## config.mk

```make
export PLATFORM = ihp-sg13g2
export DESIGN_NAME = uart_cmd_dispatch
export DESIGN_NICKNAME = d
export VERILOG_FILES = /design/src/rtl/uart_cmd_dispatch.sv
export SDC_FILE = /design/constraint.sdc
export NUM_CORES = 1
export LEC_CHECK = 0
export BUFFER_PORTS_ARGS = -buffer_cell sg13g2_buf_2
export CORE_MARGIN = 20
export CORE_UTILIZATION = 40
export CTS_BUF_LIST = sg13g2_buf_4 sg13g2_buf_8
export DETAILED_ROUTE_END_ITERATION = 6
export PLACE_DENSITY = 0.59
export SYNTH_ARGS = -nofsm -noshare
export SYNTH_HDL_FRONTEND = slang
export SYNTH_SLANG_ARGS = --single-unit
export TNS_END_PERCENT = 20
```

## constraint.sdc

```tcl
create_clock -name sys_clk -period 5.1 [get_ports sys_clk]
set_clock_uncertainty 0.15 [all_clocks]
set_input_delay 0 -clock sys_clk [delete_from_list [all_inputs] [get_ports sys_clk]]
set_output_delay 0 -clock sys_clk [all_outputs]
set_load 0.02 [all_outputs]
```

## src/rtl/uart_cmd_dispatch.sv

```systemverilog
// rtl/uart_cmd_dispatch.sv - decodes validated 12-byte UART frames into one or two config-bus writes
module uart_cmd_dispatch #(
  parameter int ACK_TIMEOUT = 1024
) (
  input  logic        sys_clk,
  input  logic        sys_rst_n,
  input  logic        recv_done,
  input  logic [7:0]  rev_data0,
  input  logic [7:0]  rev_data1,
  input  logic [7:0]  rev_data2,
  input  logic [7:0]  rev_data3,
  input  logic [7:0]  rev_data4,
  input  logic [7:0]  rev_data5,
  input  logic [7:0]  rev_data6,
  input  logic [7:0]  rev_data7,
  input  logic [7:0]  rev_data8,
  input  logic [7:0]  rev_data9,
  input  logic [7:0]  rev_data10,
  input  logic [7:0]  rev_data11,
  output logic        cfg_wr_req,
  output logic [7:0]  cfg_addr,
  output logic [31:0] cfg_wdata,
  input  logic        cfg_ack,
  output logic        busy,
  output logic        cmd_done,
  output logic        cmd_err,
  output logic [1:0]  err_code,
  output logic [15:0] ok_cnt,
  output logic [7:0]  err_cnt,
  output logic [7:0]  drop_cnt
);

  typedef enum logic [2:0] {IDLE, CHECK, WR0, GAP, WR1, DONE, ERR} state_t;

  localparam int TW = (ACK_TIMEOUT > 1) ? $clog2(ACK_TIMEOUT) : 1;

  state_t        state, state_nx;
  logic [7:0]    rev [12];
  logic [7:0]    b [12];
  logic [7:0]    csum;
  logic [TW-1:0] wait_cnt;
  logic          last_wait;
  logic          code_ld;
  logic [1:0]    code_nx;

  assign rev = '{rev_data0, rev_data1, rev_data2, rev_data3, rev_data4, rev_data5,
                 rev_data6, rev_data7, rev_data8, rev_data9, rev_data10, rev_data11};

  // Reserved byte b10 takes part in the checksum only.
  always_comb begin
    csum = 8'h00;
    for (int i = 0; i < 11; i++) csum = csum ^ b[i];
  end

  assign last_wait  = (wait_cnt == TW'(ACK_TIMEOUT - 1));
  assign cfg_wr_req = (state == WR0) || (state == WR1);
  assign busy       = (state != IDLE);
  assign cmd_done   = (state == DONE);
  assign cmd_err    = (state == ERR);

  always_comb begin
    state_nx = state;
    code_ld  = 1'b0;
    code_nx  = err_code;
    case (state)
      IDLE:  if (recv_done) state_nx = CHECK;
      CHECK: begin
        code_ld = 1'b1;
        if (csum != b[11]) begin
          state_nx = ERR;
          code_nx  = 2'd1;
        end else if (b[0] != 8'h01 && b[0] != 8'h02 && b[0] != 8'h03) begin
          state_nx = ERR;
          code_nx  = 2'd2;
        end else begin
          state_nx = WR0;
          code_nx  = 2'd0;
        end
      end
      WR0: begin
        if (cfg_ack) begin
          state_nx = (b[0] == 8'h01) ? GAP : DONE;
        end else if (last_wait) begin
          state_nx = ERR;
          code_ld  = 1'b1;
          code_nx  = 2'd3;
        end
      end
      GAP:   state_nx = WR1;
      WR1: begin
        if (cfg_ack) begin
          state_nx = DONE;
        end else if (last_wait) begin
          state_nx = ERR;
          code_ld  = 1'b1;
          code_nx  = 2'd3;
        end
      end
      DONE:    state_nx = IDLE;
      ERR:     state_nx = IDLE;
      default: state_nx = IDLE;
    endcase
  end

  always_ff @(posedge sys_clk or posedge sys_rst_n) begin
    if (sys_rst_n) state <= IDLE;
    else           state <= state_nx;
  end

  always_ff @(posedge sys_clk or posedge sys_rst_n) begin
    if (sys_rst_n) begin
      for (int i = 0; i < 12; i++) b[i] <= 8'h00;
      wait_cnt  <= '0;
      cfg_addr  <= 8'h00;
      cfg_wdata <= 32'h0;
      err_code  <= 2'd0;
      ok_cnt    <= 16'h0;
      err_cnt   <= 8'h00;
      drop_cnt  <= 8'h00;
    end else begin
      if (state == IDLE && recv_done) begin
        for (int i = 0; i < 12; i++) b[i] <= rev[i];
      end
      // Counts consecutive request cycles; any low cycle restarts the window.
      if (cfg_wr_req) wait_cnt <= wait_cnt + 1'b1;
      else            wait_cnt <= '0;
      if (state == CHECK && state_nx == WR0) begin
        case (b[0])
          8'h01: begin
            cfg_addr  <= b[1];
            cfg_wdata <= {b[2], b[3], b[4], b[5]};
          end
          8'h02: begin
            cfg_addr  <= 8'hF0;
            cfg_wdata <= {24'h0, b[1]};
          end
          default: begin
            cfg_addr  <= 8'hF0;
            cfg_wdata <= 32'h0;
          end
        endcase
      end else if (state == GAP) begin
        cfg_addr  <= b[1] + 8'd1;
        cfg_wdata <= {b[6], b[7], b[8], b[9]};
      end
      if (code_ld) err_code <= code_nx;
      if (state == DONE) ok_cnt <= ok_cnt + 16'd1;
      if (state == ERR && err_cnt != 8'hFF) err_cnt <= err_cnt + 8'd1;
      if (recv_done && state != IDLE && drop_cnt != 8'hFF) drop_cnt <= drop_cnt + 8'd1;
    end
  end

endmodule

```

## ihp-sg13g2_excerpts/config.mk

```make
# From ihp-sg13g2/config.mk (excerpt)
# A value set with ?= is a default, which the design's own settings replace.
export DONT_USE_CELLS += \
sg13g2_lgcp_1 \
sg13g2_sighold \
sg13g2_slgcp_1 \
sg13g2_dfrbp_2
export IO_PLACER_V ?= Metal2
export IO_PLACER_H ?= Metal3
export CORE_MARGIN ?= 17.5
export PLACE_DENSITY ?= 0.65
export MIN_ROUTING_LAYER    ?= Metal2
export MAX_ROUTING_LAYER    ?= Metal5
```

## ihp-sg13g2_excerpts/tech.lef

```lef
# From ihp-sg13g2/lef/sg13g2_tech.lef (excerpt)
LAYER Metal2
  TYPE ROUTING ;
  DIRECTION VERTICAL ;
  PITCH 0.48 ;
  WIDTH 0.20 ;
END Metal2
LAYER Metal3
  TYPE ROUTING ;
  DIRECTION HORIZONTAL ;
  PITCH 0.42 ;
  WIDTH 0.20 ;
END Metal3
LAYER Metal4
  TYPE ROUTING ;
  DIRECTION VERTICAL ;
  PITCH 0.48 ;
  WIDTH 0.20 ;
END Metal4
LAYER Metal5
  TYPE ROUTING ;
  DIRECTION HORIZONTAL ;
  PITCH 0.42 ;
  WIDTH 0.20 ;
END Metal5
# From ihp-sg13g2/lef/sg13g2_stdcell.lef (excerpt)
SITE CoreSite
  CLASS CORE ;
  SIZE 0.48 BY 3.78 ;
END CoreSite
```

## ihp-sg13g2_excerpts/setRC.tcl

```tcl
# From ihp-sg13g2/setRC.tcl (excerpt)
# Resistance in kohm and capacitance in pF, per um of wire. Final timing uses extracted values instead.
set_layer_rc -layer Metal2 -resistance 2.53519E-03 -capacitance 1.69121E-04
set_layer_rc -layer Metal3 -resistance 1.54329E-03 -capacitance 1.82832E-04
set_layer_rc -layer Metal4 -resistance 6.31424E-04 -capacitance 1.66454E-04
set_layer_rc -layer Metal5 -resistance 6.84051E-04 -capacitance 8.57431E-05
set_wire_rc -signal -resistance 2.07259E-03 -capacitance 1.73072E-04
set_wire_rc -clock -resistance 2.48603E-03 -capacitance 1.44812E-04
```

## ihp-sg13g2_excerpts/cells.lib

```liberty
/* Parts of the Liberty data used for synthesis and timing (excerpt, values as in the source).
   Cells: for some kinds of gate, the type with the most instances after synthesis of the first run.
   It also covers part of the worst setup path after synthesis of the first run. Some of that path's
   arcs have their delay table, with only the index points near the path's slews and loads. Of an
   arc's conditions, only those that set its delay on the path are kept. Further tables are
   examples, with their first few index points only. Other cells, attributes and tables are omitted.
   */
/* ihp-sg13g2/lib/sg13g2_stdcell_typ_1p20V_25C.lib */
library (sg13g2_stdcell_typ_1p20V_25C) {
  delay_model : table_lookup;
  capacitive_load_unit (1,pf);
  leakage_power_unit : "1pW";
  time_unit : "1ns";
  voltage_unit : "1V";
  nom_temperature : 25;
  nom_voltage : 1.2;
  operating_conditions (sg13g2_stdcell_typ_1p20V_25C) {
    process : 1;
    temperature : 25;
    voltage : 1.2;
  }
  lu_table_template (TIMING_DELAY_7x7ds1) {
    variable_1 : input_net_transition;
    variable_2 : total_output_net_capacitance;
  }
  power_lut_template (passive_POWER_7x1ds1) {
    variable_1 : input_transition_time;
  }
  cell (sg13g2_and2_1) {
    area : 9.072;
    pin (X) {
      direction : "output";
      function : "(A*B)";
      max_capacitance : 0.3;
      timing () {
        related_pin : "A";
        timing_sense : positive_unate;
        timing_type : combinational;
        cell_rise (TIMING_DELAY_7x7ds1) {
          index_1 ("0.0966, 0.174, 0.3294");
          index_2 ("0.001, 0.0234");
          values ( \
            "0.0984872, 0.168245", \
            "0.119611, 0.190195", \
            "0.149466, 0.222967" \
          );
        }
      }
    }
    pin (A) {
      direction : "input";
      capacitance : 0.00254256;
      rise_capacitance : 0.00254437;
      fall_capacitance : 0.00254074;
    }
    pin (B) {
      direction : "input";
      capacitance : 0.00253612;
      rise_capacitance : 0.0025895;
      fall_capacitance : 0.00248274;
    }
  }
  cell (sg13g2_and3_1) {
    area : 12.7008;
    pin (X) {
      direction : "output";
      function : "(A*B*C)";
      max_capacitance : 0.3;
      timing () {
        related_pin : "C";
        timing_sense : positive_unate;
        timing_type : combinational;
        cell_rise (TIMING_DELAY_7x7ds1) {
          index_1 ("0.0186, 0.0966");
          index_2 ("0.001, 0.0234");
          values ( \
            "0.102966, 0.178324", \
            "0.132, 0.208011" \
          );
        }
      }
    }
    pin (A) {
      direction : "input";
      capacitance : 0.00253572;
      rise_capacitance : 0.0025286;
      fall_capacitance : 0.00254283;
    }
    pin (B) {
      direction : "input";
      capacitance : 0.00251441;
      rise_capacitance : 0.00255653;
      fall_capacitance : 0.00247229;
    }
    pin (C) {
      direction : "input";
      capacitance : 0.00252248;
      rise_capacitance : 0.00257661;
      fall_capacitance : 0.00246835;
    }
  }
  cell (sg13g2_buf_1) {
    area : 7.2576;
    cell_leakage_power : 110.317;
    pin (X) {
      direction : "output";
      function : "A";
      max_capacitance : 0.3;
    }
    pin (A) {
      direction : "input";
      capacitance : 0.00226339;
      rise_capacitance : 0.00229273;
      fall_capacitance : 0.00223405;
    }
  }
  cell (sg13g2_buf_4) {
    area : 14.5152;
    pin (X) {
      direction : "output";
      function : "A";
      max_capacitance : 1.2;
      timing () {
        related_pin : "A";
        timing_sense : positive_unate;
        timing_type : combinational;
        cell_rise (TIMING_DELAY_7x7ds1) {
          index_1 ("0.0186, 0.0966, 0.174");
          index_2 ("0.001, 0.0936");
          values ( \
            "0.0708627, 0.146472", \
            "0.112562, 0.189354", \
            "0.142069, 0.221334" \
          );
        }
      }
    }
    pin (A) {
      direction : "input";
      capacitance : 0.00370215;
      rise_capacitance : 0.0038592;
      fall_capacitance : 0.00354511;
    }
  }
  cell (sg13g2_dfrbpq_1) {
    area : 48.9888;
    cell_leakage_power : 510.516;
    pin (Q) {
      direction : "output";
      function : "IQ";
      max_capacitance : 0.3;
      timing () {
        related_pin : "CLK";
        timing_sense : non_unate;
        timing_type : rising_edge;
        cell_rise (TIMING_DELAY_7x7ds1) {
          index_1 ("0.0186, 0.0966");
          index_2 ("0.0234, 0.039");
          values ( \
            "0.221556, 0.264872", \
            "0.259702, 0.303134" \
          );
        }
      }
    }
    pin (CLK) {
      direction : "input";
      capacitance : 0.00276968;
      rise_capacitance : 0.00296935;
      fall_capacitance : 0.00253673;
      internal_power () {
        rise_power (passive_POWER_7x1ds1) {
          index_1 ("0.0186, 0.0966, 0.174");
          values ( \
            "0.0110468, 0.0106605, 0.0106869" \
          );
        }
      }
    }
    pin (D) {
      direction : "input";
      capacitance : 0.00141962;
      rise_capacitance : 0.00140953;
      fall_capacitance : 0.00142972;
    }
    pin (RESET_B) {
      direction : "input";
      capacitance : 0.00508666;
      rise_capacitance : 0.00509659;
      fall_capacitance : 0.00507838;
    }
    ff (IQ,IQN) {
      clear : "RESET_B'";
      clocked_on : "CLK";
      next_state : "D";
    }
  }
  cell (sg13g2_mux2_1) {
    area : 18.144;
    cell_leakage_power : 246.339;
    pin (X) {
      direction : "output";
      function : "(!S*A0)+(S*A1)";
      max_capacitance : 0.3;
    }
    pin (A0) {
      direction : "input";
      capacitance : 0.00278055;
      rise_capacitance : 0.00282301;
      fall_capacitance : 0.00273808;
    }
    pin (A1) {
      direction : "input";
      capacitance : 0.00288461;
      rise_capacitance : 0.0029269;
      fall_capacitance : 0.00284232;
    }
    pin (S) {
      direction : "input";
      capacitance : 0.00505031;
      rise_capacitance : 0.00509659;
      fall_capacitance : 0.00500403;
    }
  }
  cell (sg13g2_nand2_1) {
    area : 7.2576;
    cell_leakage_power : 81.2456;
    pin (Y) {
      direction : "output";
      function : "!(A*B)";
      max_capacitance : 0.3;
    }
    pin (A) {
      direction : "input";
      capacitance : 0.00288593;
      rise_capacitance : 0.00292764;
      fall_capacitance : 0.00284422;
    }
    pin (B) {
      direction : "input";
      capacitance : 0.00297812;
      rise_capacitance : 0.00309603;
      fall_capacitance : 0.0028602;
    }
  }
  cell (sg13g2_nand3_1) {
    area : 9.072;
    pin (Y) {
      direction : "output";
      function : "!(A*B*C)";
      max_capacitance : 0.3;
      timing () {
        related_pin : "C";
        timing_sense : negative_unate;
        timing_type : combinational;
        cell_fall (TIMING_DELAY_7x7ds1) {
          index_1 ("0.0186, 0.0966");
          index_2 ("0.001, 0.0234");
          values ( \
            "0.0571511, 0.192513", \
            "0.0828929, 0.223763" \
          );
        }
      }
    }
    pin (A) {
      direction : "input";
      capacitance : 0.00287977;
      rise_capacitance : 0.00291574;
      fall_capacitance : 0.0028438;
    }
    pin (B) {
      direction : "input";
      capacitance : 0.00300949;
      rise_capacitance : 0.00311491;
      fall_capacitance : 0.00290407;
    }
    pin (C) {
      direction : "input";
      capacitance : 0.00297917;
      rise_capacitance : 0.00310025;
      fall_capacitance : 0.00285809;
    }
  }
  cell (sg13g2_nor3_2) {
    area : 16.3296;
    pin (Y) {
      direction : "output";
      function : "!(A+B+C)";
      max_capacitance : 0.6;
      timing () {
        related_pin : "C";
        timing_sense : negative_unate;
        timing_type : combinational;
        cell_rise (TIMING_DELAY_7x7ds1) {
          index_1 ("0.174, 0.3294, 0.6408");
          index_2 ("0.001, 0.0468, 0.078");
          values ( \
            "0.0837911, 0.313448, 0.451341", \
            "0.103388, 0.372808, 0.514885", \
            "0.131708, 0.469908, 0.631673" \
          );
        }
      }
    }
    pin (A) {
      direction : "input";
      capacitance : 0.00575969;
      rise_capacitance : 0.00569391;
      fall_capacitance : 0.00582547;
    }
    pin (B) {
      direction : "input";
      capacitance : 0.0057518;
      rise_capacitance : 0.00575015;
      fall_capacitance : 0.00575344;
    }
    pin (C) {
      direction : "input";
      capacitance : 0.00557185;
      rise_capacitance : 0.00574315;
      fall_capacitance : 0.00540054;
    }
  }
  cell (sg13g2_xnor2_1) {
    area : 14.5152;
    cell_leakage_power : 194.767;
    pin (Y) {
      direction : "output";
      function : "!(A^B)";
      max_capacitance : 0.3;
      timing () {
        related_pin : "B";
        timing_sense : positive_unate;
        timing_type : combinational;
        when : "A";
        cell_fall (TIMING_DELAY_7x7ds1) {
          index_1 ("0.0186, 0.0966, 0.174");
          index_2 ("0.001, 0.0234");
          values ( \
            "0.0719399, 0.16319", \
            "0.103958, 0.197621", \
            "0.124748, 0.219568" \
          );
        }
      }
    }
    pin (A) {
      direction : "input";
      capacitance : 0.00562179;
      rise_capacitance : 0.00565498;
      fall_capacitance : 0.0055886;
    }
    pin (B) {
      direction : "input";
      capacitance : 0.00508831;
      rise_capacitance : 0.00510961;
      fall_capacitance : 0.00506701;
    }
  }
}
```

# Word-level counts from Yosys, hierarchy flattened
# Index checks and enable logic that the tools add are counted.
# word_totals
word_cells	90
ff_bits	183
# op_classes
n_mux	23
n_eq_ne	18
add_sub_neg	5
n_bitwise	10
n_reduce_logical	14
# ops
op	count
$xor 8x8->8	10
$mux 32	2
$pmux 32 s2	1
$add 8x1->8 const B	3
$mux 8	3
$mux 3	7
$add 16x1->16 const B	1
$ne 8x2->1 const B	2
$ne 8x8->1 const B	2
$pmux 3 s5	1
$add 10x1->10 const B	1
$eq 10x10->1 const B	1
$mux 10	1
$eq 3x2->1 const B	3
$eq 3x3->1 const B	3
$eq 8x1->1 const B	1
$eq 8x2->1 const B	1
$mux 2	4
$ne 8x1->1 const B	1
$ne 8x8->1	1
$logic_and 1x1->1	7
$pmux 2 s2	1
$reduce_and 4->1	1
$reduce_bool 2->1	2
other kinds (9)	10

# Logic depth before layout (Yosys ltp)
# Gate-level depths: netlist of the first run.
# logic_depth
ltp_word	16
depth_mapped	12
depth_no_buf	8

# Least setup slack after synthesis of the first run
# No wires, ideal clock.
# synth_path
path_kind	register to register
start	register ok_cnt[0]
end	register ok_cnt[15]
required_ns	4.826
n_path_buf	1
arrival_time_ns	1.540
path_stages_with_launch	10
slack_ns	3.285
cell_sequence	dfrbpq_1 and2_1 and4_2 and3_1 buf_4 nand4_1 nor3_2 and4_2 nand3_1 xnor2_1
# synth_between
elab_chain_cells	1
# synth_rtl
item	line_no	text
from (decl)	28	output logic [15:0] ok_cnt,
from (signal assigned)	147	if (state == DONE) ok_cnt <= ok_cnt + 16'd1;
$add 16x1->16	147	
# No other way between the ends.
# A chain may end at the register's enable or synchronous reset.

# Worst setup path in the final report of the first run
# layout_path
start	register b[83] (netlist bit)
end	register cfg_wdata[12]
# layout_between
elab_chain_cells	16
elab_cells_between_ends	17
# layout_rtl
item	line_no	text
from (decl)	39	logic [7:0] b [12];
$xor 8x8->8 * (10 in series)	52	for (int i = 0; i < 11; i++) csum = csum ^ b[i];
$ne 8x8->1 *	69	if (csum != b[11]) begin
$mux 3 *	69	
$pmux 3 s5 *	65	case (state)
$eq 3x2->1 *	127	if (state == CHECK && state_nx == WR0) begin
$logic_and 1x1->1 *	127	
$mux 32 or $reduce_bool 2->1 (tied branches)	--	
to (signal assigned)	131	cfg_wdata <= {b[2], b[3], b[4], b[5]};
to (signal assigned)	135	cfg_wdata <= {24'h0, b[1]};
to (signal assigned)	144	cfg_wdata <= {b[6], b[7], b[8], b[9]};
to (decl)	22	output logic [31:0] cfg_wdata,
# Mark *: on every way between the ends. The rest lies on a longest branch, timed or not.

# Cells and area after synthesis of the first run, for the excerpt's cell types
# synth_cells_by_type
cell	count	total_area_um2
dfrbpq_1	183	8965.0
xnor2_1	104	1509.6
mux2_1	96	1741.8
nand2_1	86	624.2
nand3_1	81	734.8
buf_1	32	232.2
and2_1	9	81.6
and3_1	4	50.8
buf_4	3	43.5
nor3_2	2	32.7
other types (21)	151	1538.5
total	751	15554.8

# Slew, load and delay along the worst setup path after synthesis of the first run
# No wires, ideal clock.
# synth_path_start
path_kind	register to register
launch_clk_at_ns	0.0000
# synth_path_arcs
cell	arc	edge_in_out	input_transition_ns	load_pF	cell_delay_ns
dfrbpq_1	CLK->Q	rise->rise	0.0000	0.0342	0.2424
and2_1	A->X	rise->rise	0.1464	0.0026	0.1170
and4_2	D->X	rise->rise	0.0293	0.0109	0.1933
and3_1	C->X	rise->rise	0.0584	0.0039	0.1274
buf_4	A->X	rise->rise	0.0382	0.0145	0.0924
nand4_1	D->Y	rise->fall	0.0328	0.0133	0.1858
nor3_2	C->Y	fall->rise	0.1916	0.0140	0.1523
and4_2	D->X	rise->rise	0.1445	0.0114	0.2327
nand3_1	C->Y	rise->fall	0.0603	0.0051	0.0960
xnor2_1	B->Y	fall->fall	0.0850	0.0014	0.1010
# synth_capture
arrival_time_ns	1.5404
required_ns	4.8257
slack_ns	3.2853

==> results of run 1 <==
-- final cells by class --
| type | instances | area, sq um |
|---|---|---|
| repair buffers | 348 | 3750 |
| multi-input cells | 510 | 6130 |
| clock buffers | 49 | 1160 |
| inverters | 12 | 65.3 |
| clock inverters | 9 | 49.0 |
| fillers | 2052 | 17800 |
| flip-flops and latches | 183 | 8960 |
-- synthesized netlist by cell type (9+ instances only) --
cell type  number
nand4_1        21
xor2_1         21
dfrbpq_1      183
nor2_1         22
nand2_1        86
o21ai_1        14
xnor2_1       104
buf_2          10
buf_1          32
a21oi_1        13
mux2_1         96
inv_1          12
nor3_1          9
nand3_1        81
and2_1          9
-- through the flow --
| step | total power [mW] | hold slack (ns) |
|---|---|---|
| floorplan | 4.48 | -0.0389 |
| global placement | 4.99 | 0.0428 |
| detailed placement | 5.00 | 0.0426 |
| CTS | 6.18 | 0.0283 |
| global route | 6.48 | 0.0335 |
| finish | 6.15 | 0.0333 |
-- registers in the layout, summed over array words and instances, names as in the netlist --
register,count
err_code,2
cfg_wdata,32
drop_cnt,8
cfg_addr,8
state,3
b,96
wait_cnt,10
err_cnt,8
ok_cnt,16
-- per-layer routing --
| metal | vias up | track usage | part of all wire |
|---|---|---|---|
| Metal1 | 3424 | - | - |
| Metal5 | - | 0 | 0 |
| Metal4 | 0 | 0 | 0.013 |
| Metal2 | 2912 | 0.197 | 0.52 |
| Metal3 | 91 | 0.138 | 0.46 |
-- report_power, final --
group	internal (mW)	total [mW]	switching, mW
Clock	0.709	1.13	0.416
Sequential	2.76	3.11	0.346
Combinational	1.01	1.91	0.907
-- critical path, stage by stage, from the launching register on --
cell      delay (ns)
dfrbpq_1        0.26
xnor2_1         0.20
xnor2_1         0.15
xnor2_1         0.12
xnor2_1         0.11
nand4_1         0.39
nor4_1          0.71
buf_1           0.31
buf_1           0.19
buf_1           0.21
nand2_1         0.09
nand3_1         0.04
-- cell families after synthesis --
family                 count (synthesis)
flip-flops                           183
AO/OA/AOI/OAI                         37
AND/OR/NAND/NOR                      252
multiplexers                          96
buffers and inverters                 58
XOR/XNOR                             125
-- layout by cell type (no fill, tap or decap), types with 2 or more instances in the layout --
| cell | n |
|---|---|
| a221oi_1 | 5 |
| nor3_1 | 9 |
| inv_1 | 21 |
| dlygate4sd3_1 | 100 |
| a21oi_1 | 13 |
| o21ai_1 | 14 |
| nand2_1 | 86 |
| a22oi_1 | 2 |
| nor3_2 | 2 |
| nand3b_1 | 2 |
| and2_1 | 9 |
| and3_1 | 4 |
| mux2_1 | 96 |
| or2_1 | 3 |
| xor2_1 | 21 |
| and4_2 | 2 |
| nand4_1 | 21 |
| a21o_1 | 3 |
| nand3_1 | 81 |
| xnor2_1 | 104 |
| buf_1 | 71 |
| buf_2 | 177 |
| dfrbpq_1 | 183 |
| nor2_1 | 22 |
| buf_8 | 49 |
| nor2b_1 | 6 |
-- worst max path at each step --
| stage | start | endpoint | slack [ns] | cells after the start |
|---|---|---|---|---|
| floorplan | sys_rst_n | b[0]$_DFFE_PP0P_ | 1.64 | 1 |
| global route | b[83]$_DFFE_PP0P_ | cfg_wdata[19]$_DFFE_PP0P_ | 1.79 | 11 |
| CTS | b[83]$_DFFE_PP0P_ | cfg_wdata[8]$_DFFE_PP0P_ | 2.04 | 11 |
| detailed placement | b[83]$_DFFE_PP0P_ | cfg_wdata[18]$_DFFE_PP0P_ | 2.05 | 11 |
| finish | b[83]$_DFFE_PP0P_ | cfg_wdata[12]$_DFFE_PP0P_ | 2.05 | 11 |
| global placement | b[81]$_DFFE_PP0P_ | cfg_wdata[20]$_DFFE_PP0P_ | 2.23 | 11 |
==> run summary, run 1 <==
The flow ran to the end, but the final reports show violations. The final reports fail on fanout limit. For this design the top-level I/O count stands at 178.

Input and output buffers added on the ports amount to 177. The number of max-cap violations was 0. The post-route core utilization is 0.530. In this run the remaining antenna-violating nets after routing total 0. The tools report the critical path startpoint category as a flip-flop. Summed over all cells, the static leakage comes to 1260 nW. 0 antenna diodes ended up in the layout. Compared with the post-synthesis result, the final layout area differs by 29.4%. The fraction of post-synthesis cell area in the top cell type by area was 0.576; the post-route non-filler standard cell count was 1111.

The tools report the maximum number of pins on one net before global-route repair as 17. Sorting the synthesized cells by area gives the leading types as dfrbpq_1, mux2_1, xnor2_1. The run gives 49 as the number of buffers created by CTS. After technology mapping, the gate count stands at 751. The critical path is of the flip-flop to flip-flop type. Setup repair after global routing left no endpoint under its margin. The vertical die dimension works out to 237 um. Total wirelength of the detailed-routed design: 34700 um. Clock input transition at the sequential cells of the worst setup and hold paths: 0.03 ns.

The simple-gate share of the synthesized area was 0.141; the largest vdd supply drop was 7.57 mV. The share of the synthesized area in compound gates (AO/OA/AOI/OAI) works out to 0.0243. The mapped netlist covers 15600 sq um. At the worst endpoint, the arrival time is 3.08 ns. The sum of negative setup slack is 0 ns.

For this run, the leading register cell type out of synthesis is dfrbpq_1. Power spread over the standard cell area amounts to 306 nW/um^2. The share of the synthesized netlist area taken by xor and xnor gates is 0.117, and the area of placed instances is 17300 sq um. The count of vias placed by the detailed router was 6427.

For the finished layout, the period the worst path requires is 3.05 ns. The relative max-transition margin was 0.703. The measured slew at the worst slew-check pin is 0.745 ns, and the total non-filler cell area in the finished layout is 20100 sq um. Class of the worst hold path: input port to asynchronous set/reset pin. The required time at the worst-slack endpoint is 5.13 ns, and the wire length on Metal3 is 16100 um.

The startpoint of the worst-slack reg-to-reg timing path is b[83]$_DFFE_PP0P_. The max-fanout violation count was 1; the worst-case reg-to-reg path depth was 11. The detail-routed net length per standard cell came out at 31.3 um. The part of the cycle the worst path needs was 0.598; the number of design rule violations left after detail routing was 0. The logs give 2.05 ns for the final worst-path setup slack and 183 for the count of clock tree sinks. Count of endpoints failing setup in the final report: 0. The region available for standard cell placement spans 37900 sq um. For the number of buffers added to fix hold violations after cts, the log shows 100. Placer congestion estimate: 0.540. The run gives 18200 um as the Metal2 routed wirelength after detailed routing.

The Metal4 wire length was 445 um. The overflow left after global routing was 0. For the detailed router's first-iteration violation count, the log shows 302. The via count of the first global-routing pass is 7070, and the starting utilization of the core area is 0.410. The dominant combinational cell family by area after synthesis is simple AND/OR/NAND/NOR gates. For the final max-slew violation count, the log shows 0. The number of H-tree levels is 5.

The first global-routing pass estimated 52100 um of wire. The net total in the final layout is 1204. For the tap cell instance count, the log shows 0.

The worst register-to-register path ends at cfg_wdata[12]$_DFFE_PP0P_. The tools report the maximum number of buffers from clock root to sink as 3. The clock root buffer is buf_8.

The count of state elements after synthesis came out at 183. The later pin in the worst-skew pair is clocked with a latency of 0.31 ns. The worst reg-to-reg setup slack is 2.05 ns, and the total of warnings raised by yosys is 1. The fraction of layout instances using a drive strength above 1 was 0.209.

Prior to clock tree synthesis, the placed netlist has a worst setup slack of 2.05 ns. The overall routing resource usage was 0.0824; the number of nets in the synthesized netlist was 851. The number of placed cells counting well taps was 953; the routed via count divided by cell count was 5.78. The worst setup path is captured at a flip-flop.

The dominant cell type by area after synthesis was dfrbpq_1. Floorplan die width: 237 um. TritonCTS built the clock tree. The sequential-to-total area share from yosys stat is 0.576, and the number of resized instances in the post-cts repair step is 0. Of all nets on the critical path, the largest fanout is 8. For this run, the detailed router's first-pass iteration total came to 4. The synthesized area per cell came out at 20.7 sq um. Timing would allow up to 328 MHz. The HPWL after detailed placement is 26800 um. After clock tree synthesis, the setup repair step added 0 buffers. The floorplan step defined a die boundary enclosing 56300 sq um. The proportion of synthesized area in mux cells is 0.112. The row count was 51. The number of antenna violations at the first check in global routing was 0. Counting distinct cell types in the post-synthesis netlist gives 31.

Number of hold violations in the final report: 0.
No activity file was read; power rests on OpenSTA's default activity.
==> inputs of run 2 (changes only) <==
- ABC_AREA: default -> 1
- PLACE_DENSITY: 0.59 -> 0.61
- clock period: 5.1 -> 2.69 ns (I/O delays scaled with it)
==> run summary, run 2 <==
The floorplan die width was 239 um (was 237 um); the count of endpoints failing setup in the final report was 0 (unchanged). TritonCTS built the clock tree. The most common cell in the netlist was dfrbpq_1 (unchanged). The first-pass GRT wire length was 53000 um (was 52100 um); the overflow left after global routing was 0 (unchanged).

The critical path startpoint category is a flip-flop (unchanged). The vertical die dimension works out to 239 um (was 237 um). The clock input transition at the sequential cells of the worst setup and hold paths was 0.03 ns (about the same). Top cells by instance count after synthesis: dfrbpq_1, nand2_1, inv_1 (was dfrbpq_1, xnor2_1, mux2_1).

The tools report the startpoint of the worst-slack reg-to-reg timing path as b[17]$_DFFE_PP0P_ (was b[83]$_DFFE_PP0P_). The maximum clock frequency is 429 MHz (was 328 MHz). The post-route minimum period was 2.33 ns (was 3.05 ns); the layout overhead on the synthesized area was 29.5% (was 29.4%). The maximum number of buffers from clock root to sink came out at 3 (unchanged). Highest-count cells in the layout ignoring fill and taps: dfrbpq_1, buf_2, inv_1, nand2_1, dlygate4sd3_1 (was dfrbpq_1, buf_2, xnor2_1, dlygate4sd3_1, mux2_1). The detail-routed net length per standard cell is 28.3 um (was 31.3 um), and the worst slack on hold paths is 0.0867 ns (was 0.0333 ns).

The maximum fanout count along the critical path is 8 (unchanged). The total wirelength of the detailed-routed design came out at 35200 um (was 34700 um). The via count of the first global-routing pass came out at 7461 (was 7070). The number of hold violations in the final report came out at 0 (unchanged).

For the total inserted antenna cells, the log shows 0 (unchanged). Regs by FF count: b x96, cfg_wdata x32, ok_cnt x16 (unchanged). The number of max-cap violations came out at 0 (unchanged). The hold path depth is 4. The run gives 0 (unchanged) as the tap cell instance count. The proportion of synthesized area in mux cells was 0.0777 (was 0.112); the placeable core region was 39100 sq um (was 37900 sq um).

Maximum number of pins on one net before global-route repair: 17 (unchanged). The post-route core utilization is 0.527 (was 0.530). The category of the critical setup timing path was flip-flop to flip-flop (unchanged).

The fraction of layout instances using a drive strength above 1 is 0.191 (was 0.209). The share of the synthesized netlist area taken by xor and xnor gates works out to 0.104 (was 0.117). The Metal2 routed wirelength after detailed routing came out at 18000 um (was 18200 um).

The number of nets in the synthesized netlist came out at 968 (was 851). The run finished, with violations left. The logs give 5 (unchanged) for the number of H-tree levels and 16100 um (about the same) for the wire length on Metal3.

The total of warnings raised by yosys was 1 (unchanged); the count of clock tree sinks was 183 (unchanged). The logs give 27400 um (was 26800 um) for the HPWL after detailed placement and 868 (was 751) for the number of instances in the synthesized netlist. For the area of placed instances, the log shows 17700 sq um (was 17300 sq um). The synthesized area per cell came out at 18.3 sq um (was 20.7 sq um). The endpoint of the worst hold-timing path is b[59]$_DFFE_PP0P_.

The full die area came out at 57200 sq um (was 56300 sq um). For the net total in the final layout, the log shows 1336 (was 1204). The row count is 52 (was 51), and the sequential-to-total area share from yosys stat is 0.565 (was 0.576).

The run gives 0 (unchanged) as the final max-slew violation count. The total non-filler cell area in the finished layout is 20600 sq um (was 20100 sq um), and the number of design rule violations left after detail routing is 0 (unchanged). Violations in the final reports: fanout limit (unchanged). Dominant cell type by area after synthesis: dfrbpq_1 (unchanged). The overall routing resource usage is 0.0815 (was 0.0824), and the number of optimization iterations in the first detailed-route pass is 4 (unchanged). The worst-case reg-to-reg path depth is 17 (was 11), and the post-CTS setup buffer count is 0 (unchanged). Most flop-heavy register: b (unchanged). The simple-gate share of the synthesized area is 0.134 (was 0.141).

The routed via count divided by cell count is 5.58 (was 5.78), and the worst reg-to-reg setup slack is 0.36 ns (was 2.05 ns). The number of I/O port buffers was 177 (unchanged); the measured slew at the worst slew-check pin was 0.376 ns (was 0.745 ns). The number of buffers created by CTS came out at 49 (unchanged). Category of the worst setup path capture point: a flip-flop (unchanged). Required time at the worst-slack endpoint: 2.71 ns (was 5.13 ns). The most common cell after layout, fill and taps aside is dfrbpq_1 (unchanged). The run gives 1 (unchanged) as the max-fanout violation count. The share of the synthesized area in compound gates (AO/OA/AOI/OAI) came out at 0.0691 (was 0.0243).

The class of the worst hold path is input port to flip-flop (was input port to asynchronous set/reset pin). The top-level I/O count is 178 (unchanged). The clock root buffer is buf_8 (unchanged).

The part of the cycle the worst path needs is 0.867 (was 0.598). The run gives 15900 sq um (was 15600 sq um) as the post-synthesis instance area. The count of vias placed by the detailed router is 6942 (was 6427). The Metal4 wire length is 1060 um (was 445 um).

The run gives 0.30 ns (was 0.31 ns) as the latest clock arrival within the worst-skew pair. The sum of negative setup slack came out at 0 ns (unchanged). The logs give 0.850 (was 0.703) for the relative max-transition margin and 0.407 (was 0.410) for the starting utilization of the core area. The number of library cell types mapped by synthesis is 29 (was 31). The fraction of post-synthesis cell area in the top cell type by area was 0.565 (was 0.576); the detailed router's first-iteration violation count was 306 (was 302). Leakage dissipation: 1310 nW (was 1260 nW). The largest vdd supply drop was 14.5 mV (was 7.57 mV). Setup repair after global routing left no endpoint under its margin.

Power density over cell area: 587 nW/um^2 (was 306 nW/um^2). The endpoint of the most critical register-to-register path is cfg_addr[4]$_DFFE_PP0P_ (was cfg_wdata[12]$_DFFE_PP0P_). The start point of the worst min-delay path was rev_data4[3]. Top cells by area, synth: dfrbpq_1, xnor2_1, mux2_1 (was dfrbpq_1, mux2_1, xnor2_1). The count of state elements after synthesis is 183 (unchanged). The remaining antenna violation count came out at 0 (unchanged).

The critical path arrival was 2.35 ns (was 3.08 ns). The dominant combinational cell family by area after synthesis was simple AND/OR/NAND/NOR gates (unchanged). The flip-flop count of the largest register after layout was 96 (unchanged); the placer congestion estimate was 0.537 (was 0.540). Leading register cell type out of synthesis: dfrbpq_1 (unchanged). The number of antenna violations at the first check in global routing came out at 0 (unchanged).
-- run 2: cell count changes after synthesis, sizes merged, moves of 13 or more --
cell,previous run,this run
a22oi,2,19
mux2,96,68
inv,12,100
nor2,22,75
o21ai,14,39
a21oi,13,43
xnor2,104,90
nor3,11,24
buf,46,30
nand3,81,36
nand2,86,106
nand4,21,2
-- run 2: per-layer routing --
layer | global-route usage | up-vias | part of all wire
Metal5 | 0 | - | 0
Metal4 | 0.000907 | 0 | 0.030
Metal3 | 0.134 | 104 | 0.46
Metal2 | 0.198 | 3094 | 0.51
Metal1 | - | 3744 | -
-- run 2: where the power goes --
| group | switching, mW | internal (mW) | total, mW |
|---|---|---|---|
| logic | 2.15 | 1.94 | 4.09 |
| registers | 0.605 | 5.25 | 5.85 |
| clock network | 0.788 | 1.34 | 2.13 |
| total | 3.54 | 8.53 | 12.1 |
-- run 2: worst max path at each step --
stage	depth (start not counted)	slack, ns	startpoint	end
2_1_floorplan	1	0.75	sys_rst_n	b[0]$_DFFE_PP0P_
3_3_place_gp	16	0.34	b[17]$_DFFE_PP0P_	cfg_wdata[17]$_DFFE_PP0P_
3_5_place_dp	16	0.22	b[17]$_DFFE_PP0P_	cfg_wdata[17]$_DFFE_PP0P_
4_1_cts	16	0.22	b[17]$_DFFE_PP0P_	cfg_wdata[13]$_DFFE_PP0P_
5_1_grt	17	0.03	b[17]$_DFFE_PP0P_	cfg_addr[4]$_DFFE_PP0P_
6_report	17	0.36	b[17]$_DFFE_PP0P_	cfg_addr[4]$_DFFE_PP0P_
-- run 2: final cells by class --
class	instances	area, sq um
Timing Repair Buffer	347	3740
Multi-Input combinational cell	555	6110
Inverter	100	548
Sequential cell	183	8960
Clock inverter	9	49.0
Fill cell	2156	18500
Clock buffer	49	1160
-- run 2: cell families after synthesis --
group	Yosys count
AO/OA/AOI/OAI	111
XOR/XNOR	114
flip-flops	183
multiplexers	68
AND/OR/NAND/NOR	262
buffers and inverters	130
-- run 2: critical path, stage by stage (launching register included) --
cell and delay, ns:
dfrbpq_1 0.20, xnor2_1 0.11, xnor2_1 0.26, inv_1 0.07, nand2_1 0.05, nand2_1 0.05
nand2b_1 0.04, nand2_1 0.05, nor2_1 0.08, nand2_1 0.08, nor2_1 0.09, nand4_1 0.26
inv_2 0.07, nor2_1 0.07, inv_1 0.19, buf_1 0.21, nand3_1 0.13, o21ai_1 0.05
-- run 2: through the flow --
step / instances / power, mW / worst slack (ns)
after global routing: 1243 / 12.8 / 0.0281
after global placement: 1086 / 9.89 / 0.339
after floorplan: 868 / 8.68 / 0.753
final: 1243 / 12.1 / 0.358
after CTS: 1243 / 12.2 / 0.216
after detailed placement: 1086 / 9.93 / 0.221
-- run 2: repair_timing --
| item | CTS | global route |
|---|---|---|
| setup endpoints to repair | 0 | 8 |
| gates resized for setup | 0 | 1 |
| hold buffers | 99 | 0 |
| hold endpoints to repair | 114 | 0 |
